## src/rtl/if_fetch_unit.sv

```systemverilog
// rtl/if_fetch_unit.sv - instruction fetch stage: PC owner, single-outstanding imem requests, IF/ID output registers
module if_fetch_unit #(
    parameter logic [31:0] RESET_PC  = 32'h0000_0000,
    parameter logic [31:0] NOP_INSTR = 32'h0000_0000
) (
    input  logic        clk,
    input  logic        rst_n,
    input  logic        stall,
    input  logic        redirect,
    input  logic [31:0] redirect_pc,
    output logic        imem_req,
    output logic [31:0] imem_addr,
    input  logic        imem_rvalid,
    input  logic [31:0] imem_rdata,
    output logic [31:0] instruction_out,
    output logic [31:0] pc_next_out,
    output logic        valid_out
);

    typedef enum logic [1:0] {
        S_FETCH = 2'd0,
        S_WAIT  = 2'd1,
        S_HOLD  = 2'd2,
        S_DRAIN = 2'd3
    } state_t;

    state_t      state_q, state_d;
    logic [31:0] pc_q, pc_d;
    logic [31:0] hold_instr_q, hold_instr_d;
    logic [31:0] hold_pcn_q, hold_pcn_d;
    logic [31:0] instr_q, instr_d;
    logic [31:0] pcn_q, pcn_d;
    logic        vld_q, vld_d;

    logic [31:0] pc_plus4;
    logic        deliver;
    logic [31:0] deliver_instr;
    logic [31:0] deliver_pcn;

    assign pc_plus4 = pc_q + 32'd4;

    always_ff @(posedge clk or negedge rst_n) begin
        if (!rst_n) begin
            state_q      <= S_FETCH;
            pc_q         <= RESET_PC;
            hold_instr_q <= '0;
            hold_pcn_q   <= '0;
            instr_q      <= NOP_INSTR;
            pcn_q        <= '0;
            vld_q        <= 1'b0;
        end else begin
            state_q      <= state_d;
            pc_q         <= pc_d;
            hold_instr_q <= hold_instr_d;
            hold_pcn_q   <= hold_pcn_d;
            instr_q      <= instr_d;
            pcn_q        <= pcn_d;
            vld_q        <= vld_d;
        end
    end

    // A redirect with a request still in flight must swallow that response in DRAIN.
    always_comb begin
        state_d = state_q;
        if (redirect) begin
            case (state_q)
                S_WAIT,
                S_DRAIN: state_d = imem_rvalid ? S_FETCH : S_DRAIN;
                default: state_d = S_FETCH;
            endcase
        end else begin
            case (state_q)
                S_FETCH: state_d = S_WAIT;
                S_WAIT:  if (imem_rvalid) state_d = stall ? S_HOLD : S_FETCH;
                S_HOLD:  if (!stall) state_d = S_FETCH;
                S_DRAIN: if (imem_rvalid) state_d = S_FETCH;
                default: state_d = S_FETCH;
            endcase
        end
    end

    always_comb begin
        pc_d          = pc_q;
        hold_instr_d  = hold_instr_q;
        hold_pcn_d    = hold_pcn_q;
        instr_d       = instr_q;
        pcn_d         = pcn_q;
        vld_d         = vld_q;
        deliver       = 1'b0;
        deliver_instr = imem_rdata;
        deliver_pcn   = pc_plus4;

        if (redirect) begin
            pc_d         = redirect_pc & 32'hFFFF_FFFC;
            hold_instr_d = '0;
            hold_pcn_d   = '0;
        end else begin
            case (state_q)
                S_WAIT: begin
                    if (imem_rvalid) begin
                        if (stall) begin
                            hold_instr_d = imem_rdata;
                            hold_pcn_d   = pc_plus4;
                        end else begin
                            deliver = 1'b1;
                            pc_d    = pc_plus4;
                        end
                    end
                end
                S_HOLD: begin
                    if (!stall) begin
                        deliver       = 1'b1;
                        deliver_instr = hold_instr_q;
                        deliver_pcn   = hold_pcn_q;
                        pc_d          = pc_plus4;
                    end
                end
                default: ;
            endcase
        end

        // In DRAIN the redirect leaves the outputs to the normal stall/bubble rules.
        if (redirect && (state_q != S_DRAIN)) begin
            instr_d = NOP_INSTR;
            vld_d   = 1'b0;
        end else if (!stall) begin
            if (deliver) begin
                instr_d = deliver_instr;
                pcn_d   = deliver_pcn;
                vld_d   = 1'b1;
            end else begin
                instr_d = NOP_INSTR;
                vld_d   = 1'b0;
            end
        end
    end

    always_comb begin
        imem_req  = rst_n && (state_q == S_FETCH) && !redirect;
        imem_addr = pc_q;
    end

    assign instruction_out = instr_q;
    assign pc_next_out     = pcn_q;
    assign valid_out       = vld_q;

endmodule

```

## config.mk

```make
export PLATFORM = asap7
export DESIGN_NAME = if_fetch_unit
export DESIGN_NICKNAME = d
export VERILOG_FILES = /design/src/rtl/if_fetch_unit.sv
export SDC_FILE = /design/constraint.sdc
export NUM_CORES = 1
export LEC_CHECK = 0
export BUFFER_PORTS_ARGS = -buffer_cell BUFx2_ASAP7_75t_R
export CORE_ASPECT_RATIO = 2
export CORE_UTILIZATION = 40
export CORNER = TC
export CTS_CLUSTER_SIZE = 16
export DETAILED_ROUTE_END_ITERATION = 7
export SYNTH_ARGS = -nofsm -noshare
export SYNTH_HDL_FRONTEND = slang
export SYNTH_SLANG_ARGS = --single-unit
export TNS_END_PERCENT = 20
```

## constraint.sdc

```tcl
# times in ps, capacitances in fF
create_clock -name clk -period 410 [get_ports clk]
set_clock_uncertainty 5 [all_clocks]
set_input_delay 82 -clock clk [delete_from_list [all_inputs] [get_ports clk]]
set_output_delay 82 -clock clk [all_outputs]
set_load 0.5 [all_outputs]
```

; Word-level counts from Yosys, hierarchy flattened
; Index checks and enable logic that the tools add are counted.
[op_classes]
n_addsub = 1
n_eq_ne = 8
mux = 34
bitwise_logic = 2
reduce_logical = 13
[op_table]
columns = operator, n
row1 = two-way mux 32 bit, 18
row2 = one-hot mux 32 bit (2 select lines), 1
row3 = "adder 32 x 3 -> 32 bit, second input constant", 1
row4 = two-way mux 2 bit, 7
row5 = "!= test 3 bit, second input constant", 3
row6 = one-hot mux 2 bit (4 select lines), 1
row7 = two-way mux 1 bit, 6
row8 = AND reduction 3 bit, 2
row9 = "== test 2 bit, second input constant", 2
row10 = AND reduction 2 bit, 2
row11 = nonzero test 2 bit, 2
row12 = logical AND 1 bit, 3
row13 = nonzero test 3 bit, 1
row14 = "== test 2 x 1 -> 1 bit, second input constant", 1
row15 = zero test 2 bit, 1
row16 = "!= test 2 x 1 -> 1 bit, second input constant", 1
row17 = "!= test 2 bit, second input constant", 1
row18 = NOT 1 bit, 2
row19 = one-hot mux 1 bit (2 select lines), 1
row20 = OR reduction 2 bit, 1
row21 = zero test 1 bit, 1
[word_totals]
ff_bits = 163
inputBits = 69
out_inout_bits = 98

; Depth between registers and ports, before layout
; Gate-level depths: netlist of the first run.
[depth]
word_depth = 7
depth_mapped = 9
mapped_depth_nobuf = 5

; Worst setup path before layout of the first run
; No wires, ideal clock.
[synth_path]
path_type = reg2reg
start = reg pc_q[4], in the netlist imem_addr[4]
end = reg pcn_q[31], in the netlist pc_next_out[31]
setup_time_ps = 8.5
arrival_time_ps = 349.3
required_time_ps = 396.5
path_slack_ps = 47.2
path_stages_with_launch = 9
path_buffers = 3
path_cell_list = DFFASRHQNx1 OR5x1 BUFx6f OR3x1 BUFx6f OR4x1 BUFx6f OR5x1 OA211x2
[synth_via]
elab_chain_len = 4
[synth_lines]
columns = item, line
row1 = start: declaration, 28  ; logic [31:0] pc_q, pc_d;
row2 = start signal: assignment, 53  ; pc_q <= pc_d;
row3 = adder 32 x 3 -> 32 bit (*), 40  ; assign pc_plus4 = pc_q + 32'd4;
row4 = two-way mux 32 bit, --
row5 = two-way mux 32 bit, 98  ; case (state_q)
row6 = two-way mux 32 bit (*), 93  ; if (redirect) begin
row7 = end signal: assignment, 57  ; pcn_q <= pcn_d;
row8 = end: declaration, 32  ; logic [31:0] pcn_q, pcn_d;
; Every way passes the cells marked *; elsewhere a longest branch is shown, timed or not.
; A chain may end at the register's enable or synchronous reset.

; Worst setup path after layout of the first run
[layout_path]
start = reg pc_q[6], in the netlist imem_addr[6]
end = reg pc_q[31], in the netlist imem_addr[31]
[layout_via]
elab_chain_len = 5
[layout_lines]
columns = item, line
row1 = adder 32 x 3 -> 32 bit (*), 40
row2 = two-way mux 32 bit (*), "101, 111"
row3 = two-way mux 32 bit, 100  ; if (imem_rvalid) begin
row4 = one-hot mux 32 bit (2 select lines) (*), 98
row5 = two-way mux 32 bit (*), 93
; Every way passes the cells marked *; elsewhere a longest branch is shown, timed or not. The select of a mux whose other input is x is not followed.

==> impl_metrics.tcl, run 1 <==
set metrics [dict create \
    mostFrequentLayoutCell "BUFx2" \
    fp.dieH_um 26.8 \
    floorplan.core_area_sq_um 303 \
    top_usage_layer "M3" \
    cap_violations 0 \
    synthesis.instances 849 \
    setup_repair_after_global_routing_missed_its_margin "false" \
    fmaxAchievable_mhz 2670 \
    data_required_time_of_the_worst_path_ps 474 \
    detail_route.drc_violations 0 \
    startpoint_type_of_the_worst_setup_path "flop" \
    yosys.cell_types.count 36 \
    antenna_cells 0 \
    routed_wirelength_um 3220 \
    detailedRoute.firstIterationViolations 262 \
    fin_nets 1217 \
    tritoncts.num_buffers 17 \
    synthesis.area_per_instance_sq_um 0.144 \
    clk-insertion-delay-late_ps 81 \
    gp_routability_congestion 0.564 \
    timing_max_transition_violations_final 0 \
    power_per_cell_area_nw_per_um2 9650 \
    worst_r2r_path_depth 5 \
    design.die.area_sq_um 385 \
    netsw_uw 483 \
    cts.repair.resized 0 \
    grt_first_pass_wirelength_um 4880 \
    grt_overflow 0 \
    vdd_drop_max_v 0.00412 \
    status "finished clean" \
    grtUsageTotal 0.102 \
    pwr-share-clk 0.361 \
    power.combinational.fraction 0.298 \
    ys_seq_elements 159 \
    placement.io_buffers 162 \
    netlist_area_sq_um 123 \
    htreeDepth 4 \
    worst_setup_path_end_kind "flop" \
    final_antenna_net_count 0 \
    final.min_clock_period_ps 374 \
    areaGrowthSynthToFinish_pct 23.1 \
    cts_tree "built" \
    cp.arrival_ps 439 \
    rr_startpoint "imem_addr[6]" \
    rr_endpoint "imem_addr[31]" \
    postCtsSetupBuffers 0 \
    route.vias.total 9532 \
    cell_internal_pwr_uw 972 \
    synth_seq_area_share 0.492 \
    worstHoldPathType "input port to async pin" \
    yosys_most_used_dff "DFFASRHQNx1" \
    routedWlPerCell_um 2.40 \
    global_route.usage.m2 0.204 \
    tightest_slew_margin_relative_to_the_limit 0.372 \
    gr-usage-m4 0.0331 \
    num_rows 91 \
    cts_hold_buffers 1 \
    worst_hold_slack_after_final_layout_ps 15.9 \
    power.sequential.fraction 0.342 \
    die_w_um 14.4 \
    p_leak_nw 99.9 \
    worst_margin_slew_ps 201 \
    totalNegativeSetupSlack_ps 0 \
    post_route_cells_drive_above_1_share 0.285 \
    mostFrequentLayoutCells "164 x BUFx2, 159 x DFFASRHQNx1, 159 x TIEHIx1, 155 x INVx1, 83 x AO32x1" \
    post-route-period-util 0.913 \
    ctsRootBufferMaster "BUFx8" \
    hold_violations 0 \
    yosysWarnings 1 \
    number_of_global_route_vias_before_repair 8655 \
    cts.sinks 159 \
    filler_cells 1644 \
    clk_pin_slew_ps 13 \
    pin_count_of_the_biggest_net_entering_global_routing 98 \
    setup_viol 0 \
    worst-setup-path-type "flop to flop" \
    floorplan.initialDensity 0.405 \
    postSynth.asyncResetShare 1.00 \
    critical_path.max_fanout 11 \
    switching_share 0.332 \
    pin_count 167 \
    dpl.hpwl_um 2190 \
    grt_use_m3 0.228 \
    r2r_setup_slack_ps 36 \
    routed_via_density 7.10 \
    drt_pass1_iterations 4 \
    clk_path_buf_depth 2 \
]
## cell families (layout without fill, tap and decap cells)
family,count (synthesis),count (layout),share of synthesized area
compound gates,247,247,0.237
other cells,2,161,0.000714
flops,159,159,0.492
simple gates,191,191,0.141
xor+xnor,20,20,0.0263
buf+inv,230,382,0.103
## final cells by class
cell class,instances,area [sq um],area share
Timing Repair Buffer,195,14.9,0.0991
Clock inverter,8,0.656,0.00435
Tap cell,182,5.31,0.0352
Inverter,156,6.84,0.0453
Tie cell,161,7.04,0.0467
Sequential cell,159,60.3,0.400
Multi-Input combinational cell,458,49.6,0.329
Clock buffer,23,6.21,0.0412
## sequential cells by signal (all words and copies together) (netlist names)
register         count
hold_instr_q        32
hold_pcn_q          31
imem_addr           30
instruction_out     32
pc_next_out         31
state_q              2
valid_out            1
## power by group through the flow
| stage | clock network [mW] | registers [mW] | logic, mW |
|---|---|---|---|
| after detailed placement | 0 | 0.504 | 0.434 |
| after global routing | 0.546 | 0.502 | 0.457 |
| final | 0.525 | 0.497 | 0.433 |
| after global placement | 0 | 0.503 | 0.432 |
| after CTS | 0.532 | 0.498 | 0.436 |
| after floorplan | 0 | 0.493 | 0.303 |
## cells in the mapped netlist, types with 2 or more instances
cell | instances | area (sq um)
DFFASRHQNx1 | 159 | 60.3
INVx1 | 156 | 6.82
AO32x1 | 83 | 9.68
OR3x1 | 71 | 6.21
BUFx2 | 68 | 4.96
AO21x1 | 61 | 5.34
OA211x2 | 28 | 3.27
NAND2x1 | 23 | 2.01
AND2x2 | 20 | 1.75
AND3x1 | 19 | 1.66
XNOR2x2 | 19 | 3.05
OR4x1 | 18 | 1.84
OAI21x1 | 15 | 1.75
NOR2x1 | 14 | 1.22
OR2x2 | 14 | 1.22
AO221x1 | 10 | 1.46
OAI22x1 | 10 | 1.46
AO22x1 | 7 | 0.919
AOI21x1 | 7 | 0.816
OA21x2 | 7 | 0.714
OA22x2 | 7 | 1.02
OR5x1 | 6 | 0.700
BUFx6f | 5 | 0.729
OA221x2 | 5 | 1.17
AND4x1 | 3 | 0.306
AOI221x1 | 3 | 0.612
AO31x2 | 2 | 0.467
## stage by stage
step	instance area [sq um]	instances	total power, mW	utilization	worst slack (ps)
finish	151	1342	1.46	0.499	35.6
global route	151	1342	1.50	0.499	29.8
CTS	151	1342	1.47	0.499	35.9
detailed placement	144	1310	0.938	0.476	44.5
global placement	144	1310	0.935	0.476	45.3
floorplan	130	1008	0.795	-	47.2
## critical path: stages, from the launching register on
cell and delay [ps]:
DFFASRHQNx1 73, OR5x1 66, OR3x1 49, OR4x1 77
OR5x1 55, OA211x2 37
## worst max-delay path by stage
stage	to	slack [ps]	cells after the start	from
after floorplan	pc_next_out[31]	47	8	imem_addr[4]
after global routing	imem_addr[31]	30	5	imem_addr[6]
final	imem_addr[31]	36	5	imem_addr[6]
after global placement	pc_next_out[31]	45	5	imem_addr[6]
after detailed placement	imem_addr[31]	45	5	imem_addr[6]
after CTS	imem_addr[31]	36	5	imem_addr[6]
## layer usage
metal,vias to the layer above,routed length [um]
M7,-,0
M3,617,1730
M6,0,0
M5,0,90
M2,5410,1100
M1,3421,-
M4,84,300
Power figures use the tool's default switching activity.
==> run 2: changes to the inputs <==
--- a/config.mk
+++ b/config.mk
@@ -7,10 +7,11 @@
 export LEC_CHECK = 0
 export BUFFER_PORTS_ARGS = -buffer_cell BUFx2_ASAP7_75t_R
 export CORE_ASPECT_RATIO = 2
-export CORE_UTILIZATION = 40
+export CORE_UTILIZATION = 57
 export CORNER = TC
 export CTS_CLUSTER_SIZE = 16
 export DETAILED_ROUTE_END_ITERATION = 7
+export PLACE_DENSITY = 0.82
 export SYNTH_ARGS = -nofsm -noshare
 export SYNTH_HDL_FRONTEND = slang
 export SYNTH_SLANG_ARGS = --single-unit
==> impl_metrics.tcl, run 2 (same netlist as run 1, synthesis figures left out) <==
set metrics [dict create \
    mostFrequentLayoutCells "165 x BUFx2, 159 x DFFASRHQNx1, 159 x TIEHIx1, 155 x INVx1, 83 x AO32x1" \
    final_antenna_net_count 0 \
    placed_cells_incl_taps 1276 \
    floorplan.core_area_sq_um 212 \
    final.min_clock_period_ps 387 \
    worstHoldPathType "input port to async pin" \
    post_route_cells_drive_above_1_share 0.283 \
    area.sequential_sq_um 60.3 \
    placement.io_buffers 162 \
    areaGrowthSynthToFinish_pct 20.5 \
    timing_max_transition_violations_final 0 \
    finalNonFillerCells 1309 \
    gp_routability_congestion 0.532 \
    setup_repair_after_global_routing_missed_its_margin "false" \
    pin_count_of_the_biggest_net_entering_global_routing 60 \
    antenna_cells 0 \
    status "finished clean" \
    cap_violations 0 \
    clk_pin_slew_ps 16 \
    cts.repair.resized 0 \
    routed_wirelength_um 2890 \
    p_leak_nw 95.7 \
    dpl.hpwl_um 2040 \
    floorplan.initialDensity 0.579 \
    postCtsSetupBuffers 0 \
    worst_setup_path_end_kind "flop" \
    mostFrequentLayoutCell "BUFx2" \
    drt_pass1_iterations 4 \
    grt_first_pass_wirelength_um 4550 \
    grtUsageTotal 0.128 \
    design.die.area_sq_um 281 \
    fmaxAchievable_mhz 2580 \
    placement.cell_area_sq_um 143 \
    worst-setup-path-type "flop to flop" \
    tritoncts.num_buffers 17 \
    data_required_time_of_the_worst_path_ps 471 \
    power_per_cell_area_nw_per_um2 9010 \
    filler_cells 1158 \
    vdd_drop_max_v 0.00418 \
    cts_hold_buffers 1 \
    design_area_sq_um 148 \
    critical_path.max_fanout 59 \
    m3RoutedLength_um 1610 \
    grt_overflow 0 \
    tightest_slew_margin_relative_to_the_limit 0.368 \
    ctsRootBufferMaster "BUFx4" \
    pin_count 167 \
    htreeDepth 4 \
    wl_m4_um 361 \
    detail_route.drc_violations 0 \
    fin_nets 1213 \
    worst_hold_slack_after_final_layout_ps 9.84 \
    num_rows 76 \
    post-route-period-util 0.945 \
    clk_path_buf_depth 2 \
    cp.arrival_ps 448 \
    route.vias.total 9551 \
    wl_m2_um 832 \
    detailedRoute.firstIterationViolations 226 \
    die_w_um 12.4 \
    number_of_global_route_vias_before_repair 8764 \
    totalNegativeSetupSlack_ps 0 \
    startpoint_type_of_the_worst_setup_path "flop" \
    setup_viol 0 \
    cts.sinks 159 \
    clk-insertion-delay-late_ps 86 \
    worst_margin_slew_ps 202 \
    routed_via_density 7.30 \
    fp.dieH_um 22.7 \
    multi_input_comb_area_sq_um 49.6 \
    cts_tree "built" \
    routedWlPerCell_um 2.21 \
    hold_violations 0 \
]
## run 2: worst paths after layout
check / start / endpoint / slack [ps] / cells after the start
worst max-delay path: state_q[1] / pc_next_out[13] / 23 / 5
worst min-delay path: rst_n / hold_pcn_q[18] / 10 / 2
worst max register to register: state_q[1] / pc_next_out[13] / 23 / 5
worst min register to register: hold_pcn_q[2] / hold_pcn_q[2] / 51 / 1
max in group asynchronous: rst_n / hold_pcn_q[4] / 252 / 3
min in group clk: redirect_pc[10] / imem_addr[10] / 13 / 2
## run 2: through the flow
stage                     setup slack [ps]   util  power, mW
final                                 22.5  0.698       1.33
after global routing                  18.5  0.698       1.37
after CTS                             27.1  0.698       1.33
after detailed placement              34.4  0.673      0.929
after global placement                36.6  0.673      0.924
after floorplan                       47.2      -      0.795
## run 2: layout make-up
type | instances | area share
clock buffer | 25 | 0.0308
clock inverter | 7 | 0.00395
inverter | 156 | 0.0463
multi-input combinational | 458 | 0.336
sequential | 159 | 0.408
tap | 152 | 0.0300
tie | 161 | 0.0477
timing repair buffer | 191 | 0.0976
## run 2: critical path, stage by stage (launching register included)
cell and delay, ps:
DFFASRHQNx1 82, INVx1 44, NAND2x1 23, BUFx3 65
NAND2x1 77, OA211x2 44
## run 2: layer usage
layer  part of all wire  vias to the layer above  global-route usage
M7                    0                        -                   0
M6                    0                        0                   0
M5                0.031                        0              0.0317
M4                 0.12                       93              0.0363
M3                 0.56                      811               0.293
M2                 0.29                     5233               0.257
M1                    -                     3414                   -
## run 2: report_power, final
| group | switching, mW | internal, mW | leakage, nW |
|---|---|---|---|
| sequential | 0.0563 | 0.440 | 25.1 |
| combinational | 0.223 | 0.205 | 63.3 |
| clock | 0.176 | 0.232 | 7.30 |
==> run 3: changes to the inputs <==
--- a/config.mk
+++ b/config.mk
@@ -6,12 +6,14 @@
 export NUM_CORES = 1
 export LEC_CHECK = 0
 export BUFFER_PORTS_ARGS = -buffer_cell BUFx2_ASAP7_75t_R
+export CELL_PAD_IN_SITES_DETAIL_PLACEMENT = 0
+export CELL_PAD_IN_SITES_GLOBAL_PLACEMENT = 1
 export CORE_ASPECT_RATIO = 2
-export CORE_UTILIZATION = 57
+export CORE_UTILIZATION = 46
 export CORNER = TC
 export CTS_CLUSTER_SIZE = 16
 export DETAILED_ROUTE_END_ITERATION = 7
-export PLACE_DENSITY = 0.82
+export PLACE_DENSITY_LB_ADDON = 0.1
 export SYNTH_ARGS = -nofsm -noshare
 export SYNTH_HDL_FRONTEND = slang
 export SYNTH_SLANG_ARGS = --single-unit
==> impl_metrics.tcl, run 3 (same netlist as run 1, synthesis figures left out) <==
set metrics [dict create \
    worst_margin_slew_ps 293 \
    placement.io_buffers 162 \
    r2r_setup_slack_ps 20 \
    ctsRootBufferMaster "BUFx8" \
    startpoint_type_of_the_worst_setup_path "flop" \
    hold_end "imem_addr[8]" \
    finalNonFillerCells 1329 \
    clk_pin_slew_ps 14 \
    maxUsedRoutingLayer "M5" \
    post-route-period-util 0.951 \
    vdd_drop_max_v 0.00326 \
    pin_count_of_the_biggest_net_entering_global_routing 129 \
    pin_count 167 \
    grt_overflow 0 \
    routed_wirelength_um 3130 \
    hold-path-cell-count 2 \
    cts.repair.resized 0 \
    placed_cells_incl_taps 1298 \
    final_antenna_net_count 0 \
    cts_tree "built" \
    postCtsSetupBuffers 0 \
    grtUsageTotal 0.113 \
    num_rows 85 \
    fmaxAchievable_mhz 2560 \
    routed_via_density 7.15 \
    setup_repair_after_global_routing_missed_its_margin "false" \
    rr_endpoint "imem_addr[14]" \
    tightest_slew_margin_relative_to_the_limit 0.0852 \
    die_w_um 13.5 \
    routedWlPerCell_um 2.35 \
    design.die.area_sq_um 340 \
    m3RoutedLength_um 1720 \
    setup_viol 0 \
    post_route_cells_drive_above_1_share 0.285 \
    min_delay_startpoint "redirect_pc[8]" \
    worst_r2r_path_depth 6 \
    worst-setup-path-type "flop to flop" \
    cap_violations 0 \
    power_per_cell_area_nw_per_um2 9820 \
    timing.critical_path.buf_inv 2 \
    detail_route.drc_violations 0 \
    worstHoldPathType "input port to flop" \
    mostFrequentLayoutCells "162 x BUFx2, 159 x DFFASRHQNx1, 159 x TIEHIx1, 155 x INVx1, 83 x AO32x1" \
    status "finished clean" \
    critical_path.max_fanout 34 \
    clk-insertion-delay-late_ps 84 \
    gp_routability_congestion 0.541 \
    mostFrequentLayoutCell "BUFx2" \
    grt_first_pass_wirelength_um 4810 \
    clk_path_buf_depth 2 \
    htreeDepth 4 \
    crit_chain "INVx1, NAND2x1, AO211x2, BUFx6f, OR2x2, OA211x2" \
    fp.dieH_um 25.1 \
    worst_hold_slack_after_final_layout_ps 15.7 \
    cts.sinks 159 \
    fin_nets 1216 \
    detailedRoute.firstIterationViolations 247 \
    critical_path.slowest_cell "DFFASRHQNx1" \
    number_of_global_route_vias_before_repair 8529 \
    hold_violations 0 \
    wl_m2_um 1050 \
    timing_max_transition_violations_final 0 \
    floorplan.initialDensity 0.464 \
    worst_setup_path_end_kind "flop" \
    drt_pass1_iterations 4 \
    tritoncts.num_buffers 17 \
    area.sequential_sq_um 60.3 \
    p_leak_nw 100 \
    critical_path.top_delay_family "simple AND/OR/NAND/NOR gates" \
    multi_input_comb_area_sq_um 49.6 \
    antenna_cells 0 \
    dpl.hpwl_um 2160 \
    route.vias.total 9497 \
    rr_startpoint "state_q[1]" \
    worst_path_largest_cell_delay_ps 77 \
    wl_m4_um 298 \
    totalNegativeSetupSlack_ps 0 \
    cp.arrival_ps 446 \
    cts_hold_buffers 0 \
    floorplan.core_area_sq_um 264 \
    areaGrowthSynthToFinish_pct 23.1 \
    data_required_time_of_the_worst_path_ps 466 \
    final.min_clock_period_ps 390 \
    filler_cells 1470 \
]
## run 3: cell count changes in the layout (fill, tap and decap cells not counted)
cell / delta
BUFx4: -1
BUFx16f: +16
BUFx6f: +3
BUFx10: -13
INVx4: -1
BUFx3: +1
BUFx2: -3
## run 3: worst reg2reg max path, stage by stage (launching register included)
cell	delay, ps
DFFASRHQNx1	77
INVx1	44
NAND2x1	70
AO211x2	65
BUFx6f	38
OR2x2	47
OA211x2	26
## run 3: through the flow
| stage | setup slack [ps] | util | total power [mW] | instance area [sq um] |
|---|---|---|---|---|
| 2_1_floorplan | 47.2 | - | 0.795 | 130 |
| 5_1_grt | 8.32 | 0.571 | 1.53 | 151 |
| 3_5_place_dp | 28.4 | 0.544 | 0.938 | 144 |
| 6_report | 20.0 | 0.571 | 1.48 | 151 |
| 3_3_place_gp | 31.5 | 0.544 | 0.936 | 144 |
| 4_1_cts | 21.1 | 0.571 | 1.49 | 151 |
## run 3: worst max path at each step
stage                  from               to  slack (ps)  depth (start not counted)
2_1_floorplan  imem_addr[4]  pc_next_out[31]          47                          8
3_3_place_gp     state_q[1]    imem_addr[13]          32                          6
3_5_place_dp     state_q[1]    imem_addr[13]          28                          6
4_1_cts          state_q[1]  pc_next_out[21]          21                          6
5_1_grt          state_q[1]    imem_addr[11]           8                          6
6_report         state_q[1]    imem_addr[14]          20                          6
## run 3: report_power, final
| group | internal, mW | switching (mW) | total [mW] |
|---|---|---|---|
| Combinational | 0.207 | 0.225 | 0.432 |
| Sequential | 0.441 | 0.0563 | 0.497 |
| Clock | 0.353 | 0.199 | 0.552 |
| Total | 1.00 | 0.481 | 1.48 |
## run 3: per-layer routing
layer,up-vias,GRT usage
M1,3419,-
M2,5373,0.238
M3,631,0.251
M4,74,0.0333
M5,0,0.0276
M6,0,0
M7,-,0
## run 3: final cells by class
cell class                 count  share of cell area
clock buffer                  25              0.0449
clock inverter                 6             0.00329
inverter                     156              0.0453
multi-input combinational    458               0.329
sequential                   159               0.400
tap                          170              0.0329
tie                          161              0.0467
timing repair buffer         194              0.0986
